### src/rtl/mailbox_fifo_device_if.sv
// rtl/mailbox_fifo_device_if.sv - request/response bus bundle for the mailbox FIFO device
interface mailbox_fifo_device_if #(
  parameter int DataWidth    = 32,
  parameter int AddressWidth = 32
);
  logic                    req_i;
  logic                    we_i;
  logic [3:0]              be_i;
  logic [AddressWidth-1:0] addr_i;
  logic [DataWidth-1:0]    wdata_i;
  logic                    rvalid_o;
  logic [DataWidth-1:0]    rdata_o;
  logic                    err_o;

  modport master (
    output req_i, we_i, be_i, addr_i, wdata_i,
    input  rvalid_o, rdata_o, err_o
  );

  modport slave (
    input  req_i, we_i, be_i, addr_i, wdata_i,
    output rvalid_o, rdata_o, err_o
  );
endinterface

### src/rtl/mailbox_fifo_device.sv
// rtl/mailbox_fifo_device.sv - register-mapped mailbox FIFO; MAILBOX_OVERFLOW_COUNT_EN adds the OVFL counter at 0x10
module mailbox_fifo_device #(
  parameter int Depth        = 8,
  parameter int DataWidth    = 32,
  parameter int AddressWidth = 32
) (
  input  logic                  clk_i,
  input  logic                  rst_i,
  mailbox_fifo_device_if.slave  bus,
  output logic                  irq_o
);
  localparam int PtrW = $clog2(Depth);
  localparam int LvlW = PtrW + 1;

  // Word offsets, i.e. addr[9:2]
  localparam logic [7:0] OffData   = 8'h00;
  localparam logic [7:0] OffStatus = 8'h01;
  localparam logic [7:0] OffCtrl   = 8'h02;
  localparam logic [7:0] OffThresh = 8'h03;
`ifdef MAILBOX_OVERFLOW_COUNT_EN
  localparam logic [7:0] OffOvfl   = 8'h04;
`endif

  logic [DataWidth-1:0] mem_q [Depth];
  logic [PtrW-1:0]      wr_ptr_q, wr_ptr_d;
  logic [PtrW-1:0]      rd_ptr_q, rd_ptr_d;
  logic [LvlW-1:0]      level_q, level_d;
  logic                 irq_en_q, irq_en_d;
  logic [LvlW-1:0]      thresh_q, thresh_d;
  logic                 rvalid_q;
  logic [DataWidth-1:0] rdata_q, rdata_d;
  logic                 err_q, err_d;
  logic                 irq_q;
  logic                 push;
  logic                 full;
  logic                 empty;
  logic [7:0]           offset;
  logic [DataWidth-1:0] status_word;
`ifdef MAILBOX_OVERFLOW_COUNT_EN
  logic [15:0]          ovfl_q, ovfl_d;
`endif

  // Address bits outside the 1 kB window and the byte lane bits are not decoded
  logic unused_addr;
  assign unused_addr = ^{bus.addr_i[AddressWidth-1:10], bus.addr_i[1:0]};

  assign offset      = bus.addr_i[9:2];
  assign full        = (level_q == LvlW'(Depth));
  assign empty       = (level_q == '0);
  assign status_word = DataWidth'({8'(level_q), 6'b0, full, empty});

  // Decode the request and compute next state plus the response word
  always_comb begin
    wr_ptr_d = wr_ptr_q;
    rd_ptr_d = rd_ptr_q;
    level_d  = level_q;
    irq_en_d = irq_en_q;
    thresh_d = thresh_q;
    rdata_d  = '0;
    err_d    = 1'b0;
    push     = 1'b0;
`ifdef MAILBOX_OVERFLOW_COUNT_EN
    ovfl_d   = ovfl_q;
`endif
    if (bus.req_i) begin
      case (offset)
        OffData: begin
          if (bus.we_i) begin
            if (bus.be_i == 4'hF && !full) begin
              push     = 1'b1;
              wr_ptr_d = wr_ptr_q + 1'b1;
              level_d  = level_q + 1'b1;
            end else begin
              err_d = 1'b1;
`ifdef MAILBOX_OVERFLOW_COUNT_EN
              if (full && ovfl_q != 16'hFFFF) begin
                ovfl_d = ovfl_q + 16'd1;
              end
`endif
            end
          end else if (!empty) begin
            // Head word is taken from storage before any later push can touch it
            rdata_d  = mem_q[rd_ptr_q];
            rd_ptr_d = rd_ptr_q + 1'b1;
            level_d  = level_q - 1'b1;
          end else begin
            err_d = 1'b1;
          end
        end
        OffStatus: begin
          if (!bus.we_i) begin
            rdata_d = status_word;
          end
        end
        OffCtrl: begin
          if (bus.we_i) begin
            if (bus.be_i[0]) begin
              irq_en_d = bus.wdata_i[0];
              if (bus.wdata_i[1]) begin
                // Flush: drop everything by catching the read pointer up
                rd_ptr_d = wr_ptr_q;
                level_d  = '0;
              end
            end
          end else begin
            rdata_d = DataWidth'(irq_en_q);
          end
        end
        OffThresh: begin
          if (bus.we_i) begin
            if (bus.be_i[0]) begin
              thresh_d = bus.wdata_i[LvlW-1:0];
            end
          end else begin
            rdata_d = DataWidth'(thresh_q);
          end
        end
`ifdef MAILBOX_OVERFLOW_COUNT_EN
        OffOvfl: begin
          if (bus.we_i) begin
            ovfl_d = '0;
          end else begin
            rdata_d = DataWidth'(ovfl_q);
          end
        end
`endif
        default: begin
          err_d = 1'b1;
        end
      endcase
    end
  end

  // FIFO storage is deliberately left without reset
  always_ff @(posedge clk_i) begin
    if (push) begin
      mem_q[wr_ptr_q] <= bus.wdata_i;
    end
  end

  // Control state, response pipeline and registered interrupt
  always_ff @(posedge clk_i or posedge rst_i) begin
    if (rst_i) begin
      wr_ptr_q <= '0;
      rd_ptr_q <= '0;
      level_q  <= '0;
      irq_en_q <= 1'b0;
      thresh_q <= '0;
      rvalid_q <= 1'b0;
      rdata_q  <= '0;
      err_q    <= 1'b0;
      irq_q    <= 1'b0;
    end else begin
      wr_ptr_q <= wr_ptr_d;
      rd_ptr_q <= rd_ptr_d;
      level_q  <= level_d;
      irq_en_q <= irq_en_d;
      thresh_q <= thresh_d;
      rvalid_q <= bus.req_i;
      rdata_q  <= rdata_d;
      err_q    <= err_d;
      irq_q    <= irq_en_q && (thresh_q != '0) && (level_q >= thresh_q);
    end
  end

`ifdef MAILBOX_OVERFLOW_COUNT_EN
  // Saturating count of DATA writes lost to a full FIFO
  always_ff @(posedge clk_i or posedge rst_i) begin
    if (rst_i) begin
      ovfl_q <= '0;
    end else begin
      ovfl_q <= ovfl_d;
    end
  end
`endif

  assign bus.rvalid_o = rvalid_q;
  assign bus.rdata_o  = rdata_q;
  assign bus.err_o    = err_q;
  assign irq_o        = irq_q;
endmodule

### src/flat_wrapper.sv
// flat-port wrapper written by rule: the top's interface ports become plain ports
module mailbox_fifo_device_flat 
#(
  parameter int Depth        = 8,
  parameter int DataWidth    = 32,
  parameter int AddressWidth = 32
)
  (clk_i, rst_i, irq_o, bus_req_i, bus_we_i, bus_be_i, bus_addr_i, bus_wdata_i, bus_rvalid_o, bus_rdata_o, bus_err_o);
  mailbox_fifo_device_if #(.DataWidth(DataWidth), .AddressWidth(AddressWidth)) bus_i ();
  input  logic clk_i;
  input  logic rst_i;
  output logic irq_o;
  input wire logic [$bits(bus_i.req_i)-1:0] bus_req_i;
  input wire logic [$bits(bus_i.we_i)-1:0] bus_we_i;
  input wire logic [$bits(bus_i.be_i)-1:0] bus_be_i;
  input wire logic [$bits(bus_i.addr_i)-1:0] bus_addr_i;
  input wire logic [$bits(bus_i.wdata_i)-1:0] bus_wdata_i;
  output wire logic [$bits(bus_i.rvalid_o)-1:0] bus_rvalid_o;
  output wire logic [$bits(bus_i.rdata_o)-1:0] bus_rdata_o;
  output wire logic [$bits(bus_i.err_o)-1:0] bus_err_o;
  assign bus_i.req_i = bus_req_i;
  assign bus_i.we_i = bus_we_i;
  assign bus_i.be_i = bus_be_i;
  assign bus_i.addr_i = bus_addr_i;
  assign bus_i.wdata_i = bus_wdata_i;
  assign bus_rvalid_o = bus_i.rvalid_o;
  assign bus_rdata_o = bus_i.rdata_o;
  assign bus_err_o = bus_i.err_o;
  mailbox_fifo_device #(.Depth(Depth), .DataWidth(DataWidth), .AddressWidth(AddressWidth)) u_core (.clk_i(clk_i), .rst_i(rst_i), .bus(bus_i), .irq_o(irq_o));
endmodule
### config.mk
export PLATFORM = asap7
export DESIGN_NAME = mailbox_fifo_device_flat
export DESIGN_NICKNAME = d
export VERILOG_FILES = /design/src/rtl/mailbox_fifo_device_if.sv /design/src/rtl/mailbox_fifo_device.sv /design/src/flat_wrapper.sv
export SDC_FILE = /design/constraint.sdc
export NUM_CORES = 1
export LEC_CHECK = 0
export ABC_AREA = 1
export BUFFER_PORTS_ARGS = -buffer_cell BUFx2_ASAP7_75t_R
export CAP_MARGIN = 20
export CORE_MARGIN = 0.75
export CORE_UTILIZATION = 40
export CORNER = BC
export CTS_BUF_LIST = BUFx16f_ASAP7_75t_R
export CTS_CLUSTER_SIZE = 30
export DETAILED_ROUTE_END_ITERATION = 7
export GPL_TIMING_DRIVEN = 0
export PLACE_DENSITY = 0.65
export SYNTH_ARGS = -nofsm -noshare
export SYNTH_HDL_FRONTEND = slang
export SYNTH_SLANG_ARGS = --single-unit
### constraint.sdc
# times in ps, capacitances in fF
create_clock -name clk_i -period 250 [get_ports clk_i]
set_input_delay 37.5 -clock clk_i [delete_from_list [all_inputs] [get_ports clk_i]]
set_output_delay 37.5 -clock clk_i [all_outputs]
set_load 0.5 [all_outputs]
==> run_results.csv, run 1 <==
group,metric,value,unit
setup_path,critPathRequiredTime,297,ps
power,ir_drop,7140,uV
die,row_count,94,
yosys,synth_fa_ha_area_share,0.0782,%
clock_network,cts.sinks,306,
power,clockPowerShare,40.0,%
yosys,avgSynthCellArea,0.128,sq um
setup_path,crit_fanout,10,
yosys,synth_comb_area_leader,"simple AND/OR/NAND/NOR gates",
placed_design,dp_hpwl,4.64,mm
placed_design,routabilityCongestion,0.568,
timing,hold_ws,3.52,ps
setup_path,reg2reg_depth,10,
power,intPower,2540,uW
timing,maxSlewHeadroom,71.9,%
yosys,yosys-top-cells-area,"DFFHQNx1 (29%), NAND3x1 (15%), OAI21x1 (14%)",
grt,gr-total-overflow,0,
timing,worst_slack,5.25,ps
grt,track_usage,10.7,%
yosys,synth_common_cells,"INVx1 (352), OAI21x1 (317), NAND2x1 (303)",
yosys,yosys.area_share.xor_xnor,0.430,%
clock_network,cts_made_buffers,18,
grt,grt_pass1_vias,16200,
yosys,synth_seq_cells,306,
detailed_routing,vias_per_cell,7.43,
grt,grt_first_pass_wirelength,9.63,mm
timing,drv_slew,0,
detailed_routing,vias,17900,
yosys,ys_warn_count,1,
min_path,hp-class,"in -> reg",
timing,min_period,245,ps
yosys,synthFlopType,"DFFHQNx1",
detailed_routing,ant_nets,0,
detailed_routing,drt_wl_total,6.56,mm
yosys,synth_compound_area_share,24.3,%
setup_path,arrival,292,ps
yosys,netlist_area,261,sq um
detailed_routing,drt_iter0_drc,284,
detailed_routing,drc,0,
timing,setup_viol,0,
die,dieArea,732,sq um
clock_network,cts_tree,"built",
yosys,synth_simple_gate_area_share,28.0,%
yosys,synth_cell_types,34,
power,p_seq_share,49.9,%
timing,rsz0062_at_grt,"yes",
yosys,synth_most_common_cell,"INVx1",
power,p_leak,0.181,uW
final_layout,num_antenna_cells,0,
detailed_routing,wl_per_cell,2.72,um
yosys,yosysTopAreaCellShare,28.6,%
timing,fmax,4090,MHz
detailed_routing,dr.pass1.iters,4,
final_layout,drive_gt1_share,18.9,%
final_layout,utilization,43.5,%
die,die_y,27.0,um
die,die_w,27.0,um
clock_network,cts_buffer_depth,3,
yosys,yosysTopAreaCell,"DFFHQNx1",
setup_path,critPathKind,"reg -> reg",
timing,skew,7.64,ps
die,core_area,648,sq um
final_layout,num-nets-final,2233,
setup_path,startpoint_type,"register",
placed_design,place_ws,-19.3,ps
run_status,status,"finished, final reports clean",
yosys,ys_seq_area_share,35.9,%
clock_network,root_buffer,"BUFx16f",
yosys,synthArstFlopShare,16.3,%
clock_network,clk-insertion-delay-late,63,ps
final_layout,nFillCells,3337,
setup_path,end_kind,"register",
power,powerDensity,12400,mW/mm^2
min_path,hold_depth,3,
clock_network,clk_pin_slew,27,ps
final_layout,syn2layout_area_growth,7.90,%
timing,worst_pin_slew,89.9,ps
power,p_switching,943,uW
clock_network,cts_max_level,1,
timing,finalHoldViolations,0,
grt,grt_max_degree,36,
yosys,synth_cells,2033,
timing,fin_crit_sh,97.9,%
run,max-cap-violations,0,
die,pin_count,107,
power,p_comb_share,10.1,%
die,start_util,40.3,%
placed_design,io_buffers,48,
power,p_sw_share,27.1,%
## routing by layer
| layer | GRT usage (%) | vias to the layer above | wire length, um |
|---|---|---|---|
| M7 | 0 | - | 0 |
| M6 | 0 | 0 | 0 |
| M5 | 1.47 | 0 | 142 |
| M3 | 22.2 | 866 | 3240 |
| M1 | - | 6648 | - |
| M2 | 26.0 | 10300 | 2600 |
| M4 | 2.12 | 114 | 573 |
## final timing paths
| kind | slack [ps] | startpoint | end |
|---|---|---|---|
| min reg2reg | 42 | u_core.mem_q[2][16] | u_core.mem_q[2][16] |
| max | 5 | u_core.level_q[2] | u_core.mem_q[2][2] |
| min | 4 | bus_wdata_i[24] | u_core.mem_q[3][24] |
| min in group asynchronous | 13 | rst_i | u_core.bus.rdata_o[31] |
| max reg2reg | 5 | u_core.level_q[2] | u_core.mem_q[2][2] |
| max in group asynchronous | 174 | rst_i | u_core.bus.rdata_o[12] |
## worst max-delay path, cell delays in order, from the launching register on
cell	delay, ps
DFFASRHQNx1	45
INVx2	16
NOR2x1	11
NAND2x1	14
NAND2x1	18
INVx1	19
NAND3x1	21
BUFx3	26
BUFx2	35
OAI21x1	12
NAND2x1	11
## per-stage QoR
stage	setup TNS, ps	instance area (sq um)	instances	total power, uW
3_3_place_gp	-1572	274	2366	2130
5_1_grt	-27.7	282	2408	3550
2_1_floorplan	0	263	2082	2060
3_5_place_dp	-1879	274	2367	2140
6_report	0	282	2408	3480
4_1_cts	0	281	2405	3480
## cells in the final DEF (no fill, tap or decap), drive strengths merged
cell | synthesis | final
INV | 354 | 367
OAI21 | 317 | 317
NAND2 | 303 | 303
BUF | 181 | 258
DFFHQN | 256 | 256
NAND3 | 240 | 240
OA21 | 123 | 123
NOR2 | 60 | 60
DFFASRHQN | 50 | 50
TIEHI | 1 | 50
AO22 | 46 | 46
AOI21 | 33 | 33
AO21 | 18 | 18
AND2 | 12 | 12
AND3 | 7 | 7
XOR2 | 7 | 7
AOI22 | 7 | 7
OAI22 | 6 | 6
NOR3 | 4 | 4
AO221 | 2 | 2
AND4 | 2 | 2
OR3 | 1 | 1
OR4 | 1 | 1
AOI211 | 1 | 1
FA | 1 | 1
## cell families (layout without fill, tap and decap cells)
family                     count (synthesis)  in the layout
xor gates and xnor gates                   7              7
adders and majority gates                  1              1
and+or+nand+nor                          630            630
AOI/OAI and AO/OA                        553            553
buffers and inverters                    535            625
other                                      1             50
DFF                                      306            306
## sequential cells by signal, indices dropped and copies added (netlist names)
name / count
u_core.mem_q: 256
u_core.bus.rdata_o: 32
u_core.level_q: 4
u_core.thresh_q: 4
u_core.rd_ptr_q: 3
u_core.wr_ptr_q: 3
u_core.bus.err_o: 1
u_core.bus.rvalid_o: 1
u_core.irq_en_q: 1
u_core.irq_o: 1
## repair_timing
| item | 4_1_cts | 5_1_grt |
|---|---|---|
| endpoints found under the setup margin | 239 | 101 |
| setup buffers | 1 | 3 |
| hold endpoints to repair | 16 | 0 |
| gates resized for setup | 1 | 10 |
| hold buffers | 5 | 0 |
## power groups by stage
stage               logic, uW  clock network [uW]  registers, uW
floorplan                 264                   0           1790
global placement          337                   0           1800
detailed placement        341                   0           1800
CTS                       345                1400           1740
global route              363                1450           1730
finish                    350                1390           1740
## area by class of cell
cell class	instances	area [sq um]	area share [%]
clock buffers	19	6.09	2.16
plain buffers	181	14.3	5.07
multi-input cells	1191	138	49.0
clock inverters	13	0.642	0.228
inverters	354	15.5	5.52
repair buffers	58	4.53	1.61
tie cells	50	2.19	0.776
flip-flops and latches	306	93.6	33.2
well taps	236	6.88	2.44
Note: power is estimated with default switching activity, not from simulation.
==> run 2, diff against run 1 <==
--- a/config.mk
+++ b/config.mk
@@ -15,7 +15,8 @@
 export CTS_CLUSTER_SIZE = 30
 export DETAILED_ROUTE_END_ITERATION = 7
 export GPL_TIMING_DRIVEN = 0
-export PLACE_DENSITY = 0.65
+export HOLD_SLACK_MARGIN = 8.0
+export PLACE_DENSITY = 0.67
 export SYNTH_ARGS = -nofsm -noshare
 export SYNTH_HDL_FRONTEND = slang
 export SYNTH_SLANG_ARGS = --single-unit
==> constraint.sdc (replaced) <==
# times in ps, capacitances in fF
create_clock -name clk_i -period 205 [get_ports clk_i]
set_input_delay 30.75 -clock clk_i [delete_from_list [all_inputs] [get_ports clk_i]]
set_output_delay 30.75 -clock clk_i [all_outputs]
set_load 0.5 [all_outputs]
==> run 2 against run 1 <==
The run now ends with setup timing unresolved. Critical path depth unchanged. Routed wire length up 5.1%. Die area unchanged.
==> run_results.csv, run 2 (synthesis gave the netlist of run 1 again) <==
group,metric,value,unit
clock_network,cts_max_level,1,
detailed_routing,wl_m2,2.60,mm
setup_path,end_kind,"register",
min_path,hp-class,"in -> reg",
run_status,status,"finished with violations",
detailed_routing,vias_per_cell,7.37,
timing,worst_pin_slew,94.0,ps
detailed_routing,m4_length,675,um
detailed_routing,drt_iter0_drc,281,
timing,finalHoldViolations,0,
placed_design,dp_hpwl,4.66,mm
run_status,failed_checks,"setup timing",
final_layout,seqCellArea,93.6,sq um
final_layout,num-nets-final,2322,
min_path,hold_start,"bus_wdata_i[27]",
min_path,hold_depth,4,
final_layout,drive_gt1_share,23.0,%
final_layout,largest_reg_flops,256,
grt,gr-total-overflow,0,
clock_network,clk-insertion-delay-late,64,ps
clock_network,cts_made_buffers,19,
min_path,hold_end,"u_core.mem_q[3][27]",
power,fin_total_pwr,4340,uW
detailed_routing,dr.pass1.iters,4,
clock_network,cts_tree,"built",
timing,drv_slew,0,
detailed_routing,wl_per_cell,2.76,um
timing,setup_viol,120,
setup_path,critPathRequiredTime,253,ps
die,dieArea,732,sq um
final_layout,utilization,46.0,%
power,ir_drop,11900,uV
grt,track_usage,10.9,%
die,die_w,27.0,um
clock_network,clk_pin_slew,22,ps
timing,rsz0062_at_grt,"yes",
final_layout,top_register,"u_core.mem_q",
die,pin_count,107,
timing,fin_crit_sh,103,%
timing,fmax,4720,MHz
run,max-cap-violations,0,
grt,grt_max_degree,36,
detailed_routing,route.m3.wl,3.48,mm
setup_path,critPathKind,"reg -> reg",
die,row_count,94,
setup_path,r2r-end,"u_core.mem_q[6][15]",
detailed_routing,vias,18400,
detailed_routing,ant_nets,0,
placed_design,routabilityCongestion,0.569,
die,start_util,40.3,%
setup_path,reg2reg_setup_slack,-7,ps
final_layout,mostFrequentLayoutCells,"INVx1 (357), OAI21x1 (317), NAND2x1 (297)",
setup_path,crit_fanout,10,
clock_network,cts.sinks,306,
final_layout,syn2layout_area_growth,14.2,%
setup_path,startpoint_type,"register",
final_layout,num_antenna_cells,0,
power,powerDensity,14600,mW/mm^2
final_layout,final_common_cell,"INVx1",
timing,skew,7.01,ps
power,p_leak,0.209,uW
final_layout,multi_input_area,139,sq um
clock_network,root_buffer,"BUFx16f",
grt,grt_pass1_vias,16500,
grt,grt_first_pass_wirelength,9.81,mm
detailed_routing,drc,0,
final_layout,nFillCells,3238,
detailed_routing,drt_wl_total,6.89,mm
setup_path,reg2reg_from,"u_core.level_q[3]",
timing,worst_slack,-6.98,ps
clock_network,cts_buffer_depth,3,
die,die_y,27.0,um
setup_path,reg2reg_depth,10,
setup_path,arrival,260,ps
timing,maxSlewHeadroom,70.6,%
die,core_area,648,sq um
timing,min_period,212,ps
placed_design,io_buffers,48,
placed_design,place_ws,-45.2,ps
-- run 2: how the worst max path moves through the flow --
stage / endpoint / start / slack (ps)
finish: u_core.mem_q[6][15] / u_core.level_q[3] / -7
global placement: u_core.mem_q[5][24] / u_core.level_q[2] / -44
detailed placement: u_core.mem_q[5][24] / u_core.level_q[2] / -45
floorplan: u_core.mem_q[6][31] / u_core.level_q[2] / -10
global route: u_core.mem_q[5][26] / u_core.level_q[2] / -13
CTS: u_core.mem_q[5][30] / u_core.wr_ptr_q[1] / -1
-- run 2: timing repair --
action	4_1_cts	5_1_grt
pin swaps	24	52
hold buffers	44	0
gates cloned	5	13
endpoints found under the hold margin	254	0
setup endpoints to repair	293	268
setup buffers	22	14
gates resized for setup	105	67
-- run 2: report_power, final --
| group | leakage (uW) | switching [uW] | internal, uW | total, uW |
|---|---|---|---|---|
| registers | 0.0474 | 5.24 | 2110 | 2120 |
| logic | 0.155 | 322 | 148 | 471 |
| clock network | 0.00682 | 875 | 877 | 1750 |
-- run 2: metrics by stage --
stage	cell area [sq um]	std cells	hold slack, ps	setup TNS, ps
floorplan	266	2082	20.8	-1505
detailed placement	276	2367	33.1	-10218
global placement	276	2366	33.2	-9829
global route	298	2498	11.5	-1752
CTS	293	2472	8.89	-15.0
finish	298	2498	7.03	-263
-- run 2: per-layer routing --
layer  up-vias  track usage, %  share of wire [%]
M7           -               0              0.029
M6           2               0                  0
M5           4            1.49                2.0
M4         129            2.72                9.8
M3        1059            23.0                 50
M2       10400            25.7                 38
M1        6824               -                  -
-- run 2: cell type report --
cell class / count / share of cell area (%)
Clock inverter: 15 / 0.333
Tap cell: 236 / 2.31
Buffer: 180 / 6.65
Sequential cell: 306 / 31.4
Clock buffer: 19 / 2.04
Multi-Input combinational cell: 1191 / 46.7
Timing Repair Buffer: 147 / 4.59
Tie cell: 50 / 0.734
Inverter: 354 / 5.24
-- run 2: critical path, stage by stage, from the launching register on --
cell	delay, ps
DFFASRHQNx1	39
BUFx3	18
NOR2x2	10
NAND2x2	12
NAND2x2	14
INVx3	10
NAND3x2	21
BUFx4f	24
BUFx6f	19
OAI21x1	11
NAND2x1	12
==> run 3, diff against run 2 <==
--- a/config.mk
+++ b/config.mk
@@ -6,8 +6,7 @@
 export NUM_CORES = 1
 export LEC_CHECK = 0
 export ABC_AREA = 1
-export BUFFER_PORTS_ARGS = -buffer_cell BUFx2_ASAP7_75t_R
-export CAP_MARGIN = 20
+export BUFFER_PORTS_ARGS = -buffer_cell BUFx4_ASAP7_75t_R
 export CORE_MARGIN = 0.75
 export CORE_UTILIZATION = 40
 export CORNER = BC
==> run 3 against run 2 <==
The run still ends with setup timing unresolved. Utilization is essentially flat. First-iteration DRC count decreased by 14%. Maximum frequency fell by 1.9%. Final cell count is 0.44% lower. Setup slack worse by 4.2 ps. Power grew 2.3%.
==> run_results.csv, run 3 (synthesis gave the netlist of run 1 again) <==
group,metric,value,unit
run_status,status,"finished with violations",
run_status,failed_checks,"setup timing",
setup_path,cp-startpoint,"u_core.wr_ptr_q[1]",
detailed_routing,vias_per_cell,7.36,
setup_path,reg2reg_from,"u_core.wr_ptr_q[1]",
detailed_routing,dr.pass1.iters,5,
timing,hold_ws,13.3,ps
timing,skew,7.36,ps
setup_path,crit_fanout,10,
grt,gr-total-overflow,0,
placed_design,place_ws,-45.3,ps
die,die_y,27.0,um
detailed_routing,wl_per_cell,2.72,um
setup_path,startpoint_type,"register",
setup_path,arrival,270,ps
clock_network,cts_buffer_depth,3,
clock_network,cts.sinks,306,
timing,rsz0062_at_grt,"yes",
clock_network,cts_made_buffers,19,
grt,grt_pass1_vias,16400,
timing,worst_slack,-11.2,ps
setup_path,end_kind,"register",
die,pin_count,107,
timing,min_period,216,ps
timing,worst_pin_slew,88.9,ps
power,ir_drop,8760,uV
timing,finalHoldViolations,0,
final_layout,num_antenna_cells,0,
die,row_count,94,
setup_path,reg2reg_depth,7,
min_path,hp-class,"in -> reg",
min_path,hold_start,"bus_wdata_i[26]",
die,die_w,27.0,um
final_layout,final_common_cell,"INVx1",
detailed_routing,drt_iter0_drc,241,
setup_path,reg2reg_setup_slack,-11,ps
min_path,hold_end,"u_core.mem_q[3][26]",
clock_network,clk-insertion-delay-late,61,ps
placed_design,placed_area,278,sq um
final_layout,utilization,46.0,%
die,start_util,40.3,%
final_layout,multi_input_area,139,sq um
final_layout,nFillCells,3213,
detailed_routing,m4_length,650,um
placed_design,io_buffers,48,
setup_path,critPathKind,"reg -> reg",
final_layout,largest_reg_flops,256,
clock_network,cts_tree,"built",
run,max-cap-violations,0,
setup_path,critPathRequiredTime,259,ps
power,p_leak,0.209,uW
final_layout,mostFrequentLayoutCells,"INVx1 (349), OAI21x1 (317), NAND2x1 (299)",
detailed_routing,vias,18300,
detailed_routing,drc,0,
clock_network,root_buffer,"BUFx16f",
detailed_routing,route.m3.wl,3.41,mm
grt,grt_first_pass_wirelength,9.75,mm
final_layout,num-nets-final,2313,
detailed_routing,ant_nets,0,
power,powerDensity,14900,mW/mm^2
grt,track_usage,10.9,%
timing,drv_slew,0,
timing,maxSlewHeadroom,72.2,%
final_layout,post-route-cell-area,298,sq um
min_path,hold_depth,4,
die,core_area,648,sq um
clock_network,cts_max_level,1,
setup_path,r2r-end,"u_core.mem_q[5][15]",
grt,grt_max_degree,38,
timing,fmax,4630,MHz
final_layout,seqCellArea,93.6,sq um
detailed_routing,drt_wl_total,6.77,mm
timing,setup_viol,195,
timing,fin_crit_sh,105,%
power,fin_total_pwr,4440,uW
die,dieArea,732,sq um
clock_network,clk_pin_slew,13,ps
final_layout,top_register,"u_core.mem_q",
placed_design,routabilityCongestion,0.569,
placed_design,dp_hpwl,4.63,mm
detailed_routing,wl_m2,2.61,mm
final_layout,drive_gt1_share,22.8,%
final_layout,syn2layout_area_growth,14.3,%
[run 3: worst max-delay path, stage by stage (launching register included)]
cell and delay, ps:
DFFASRHQNx1 39, BUFx2 23, INVx1 20, NOR2x1 15, BUFx2 33, BUFx2 38
NAND3x1 25, NAND2x1 8
[run 3: cell type report]
class	count	area share, %
inverters	354	5.23
clock buffers	21	2.26
clock inverters	11	0.357
repair buffers	138	4.72
plain buffers	180	6.45
multi-input cells	1191	46.6
flip-flops and latches	306	31.4
tie cells	50	0.733
well taps	236	2.31
[run 3: what timing repair did]
action,in CTS,in global routing
endpoints found under the setup margin,293,279
endpoints found under the hold margin,254,0
pin swaps,35,24
setup buffers,15,17
resized for setup,93,50
gates cloned,7,8
hold buffers,44,0
[run 3: metrics by stage]
stage | setup TNS [ps] | cells
floorplan | -1505 | 2082
detailed placement | -10124 | 2367
finish | -1078 | 2487
global placement | -10039 | 2366
global route | -1940 | 2487
CTS | -412 | 2465
[run 3: worst max-delay path by stage]
stage / slack, ps / to
final: -11 / u_core.mem_q[5][15]
after CTS: -8 / u_core.mem_q[4][12]
after detailed placement: -45 / u_core.mem_q[5][27]
after floorplan: -10 / u_core.mem_q[6][31]
after global placement: -44 / u_core.mem_q[5][24]
after global routing: -14 / u_core.mem_q[5][12]
[run 3: layer usage]
layer	vias up	global-route usage (%)	share of wire [%]
M1	6804	-	-
M5	2	1.32	1.6
M4	111	2.13	9.6
M2	10300	26.2	38
M3	1056	22.9	50
M6	2	0	0
M7	-	0	0.044
[run 3: power by group]
part           switching (uW)  internal [uW]
combinational             320            149
clock                     889            963
sequential               6.27           2110
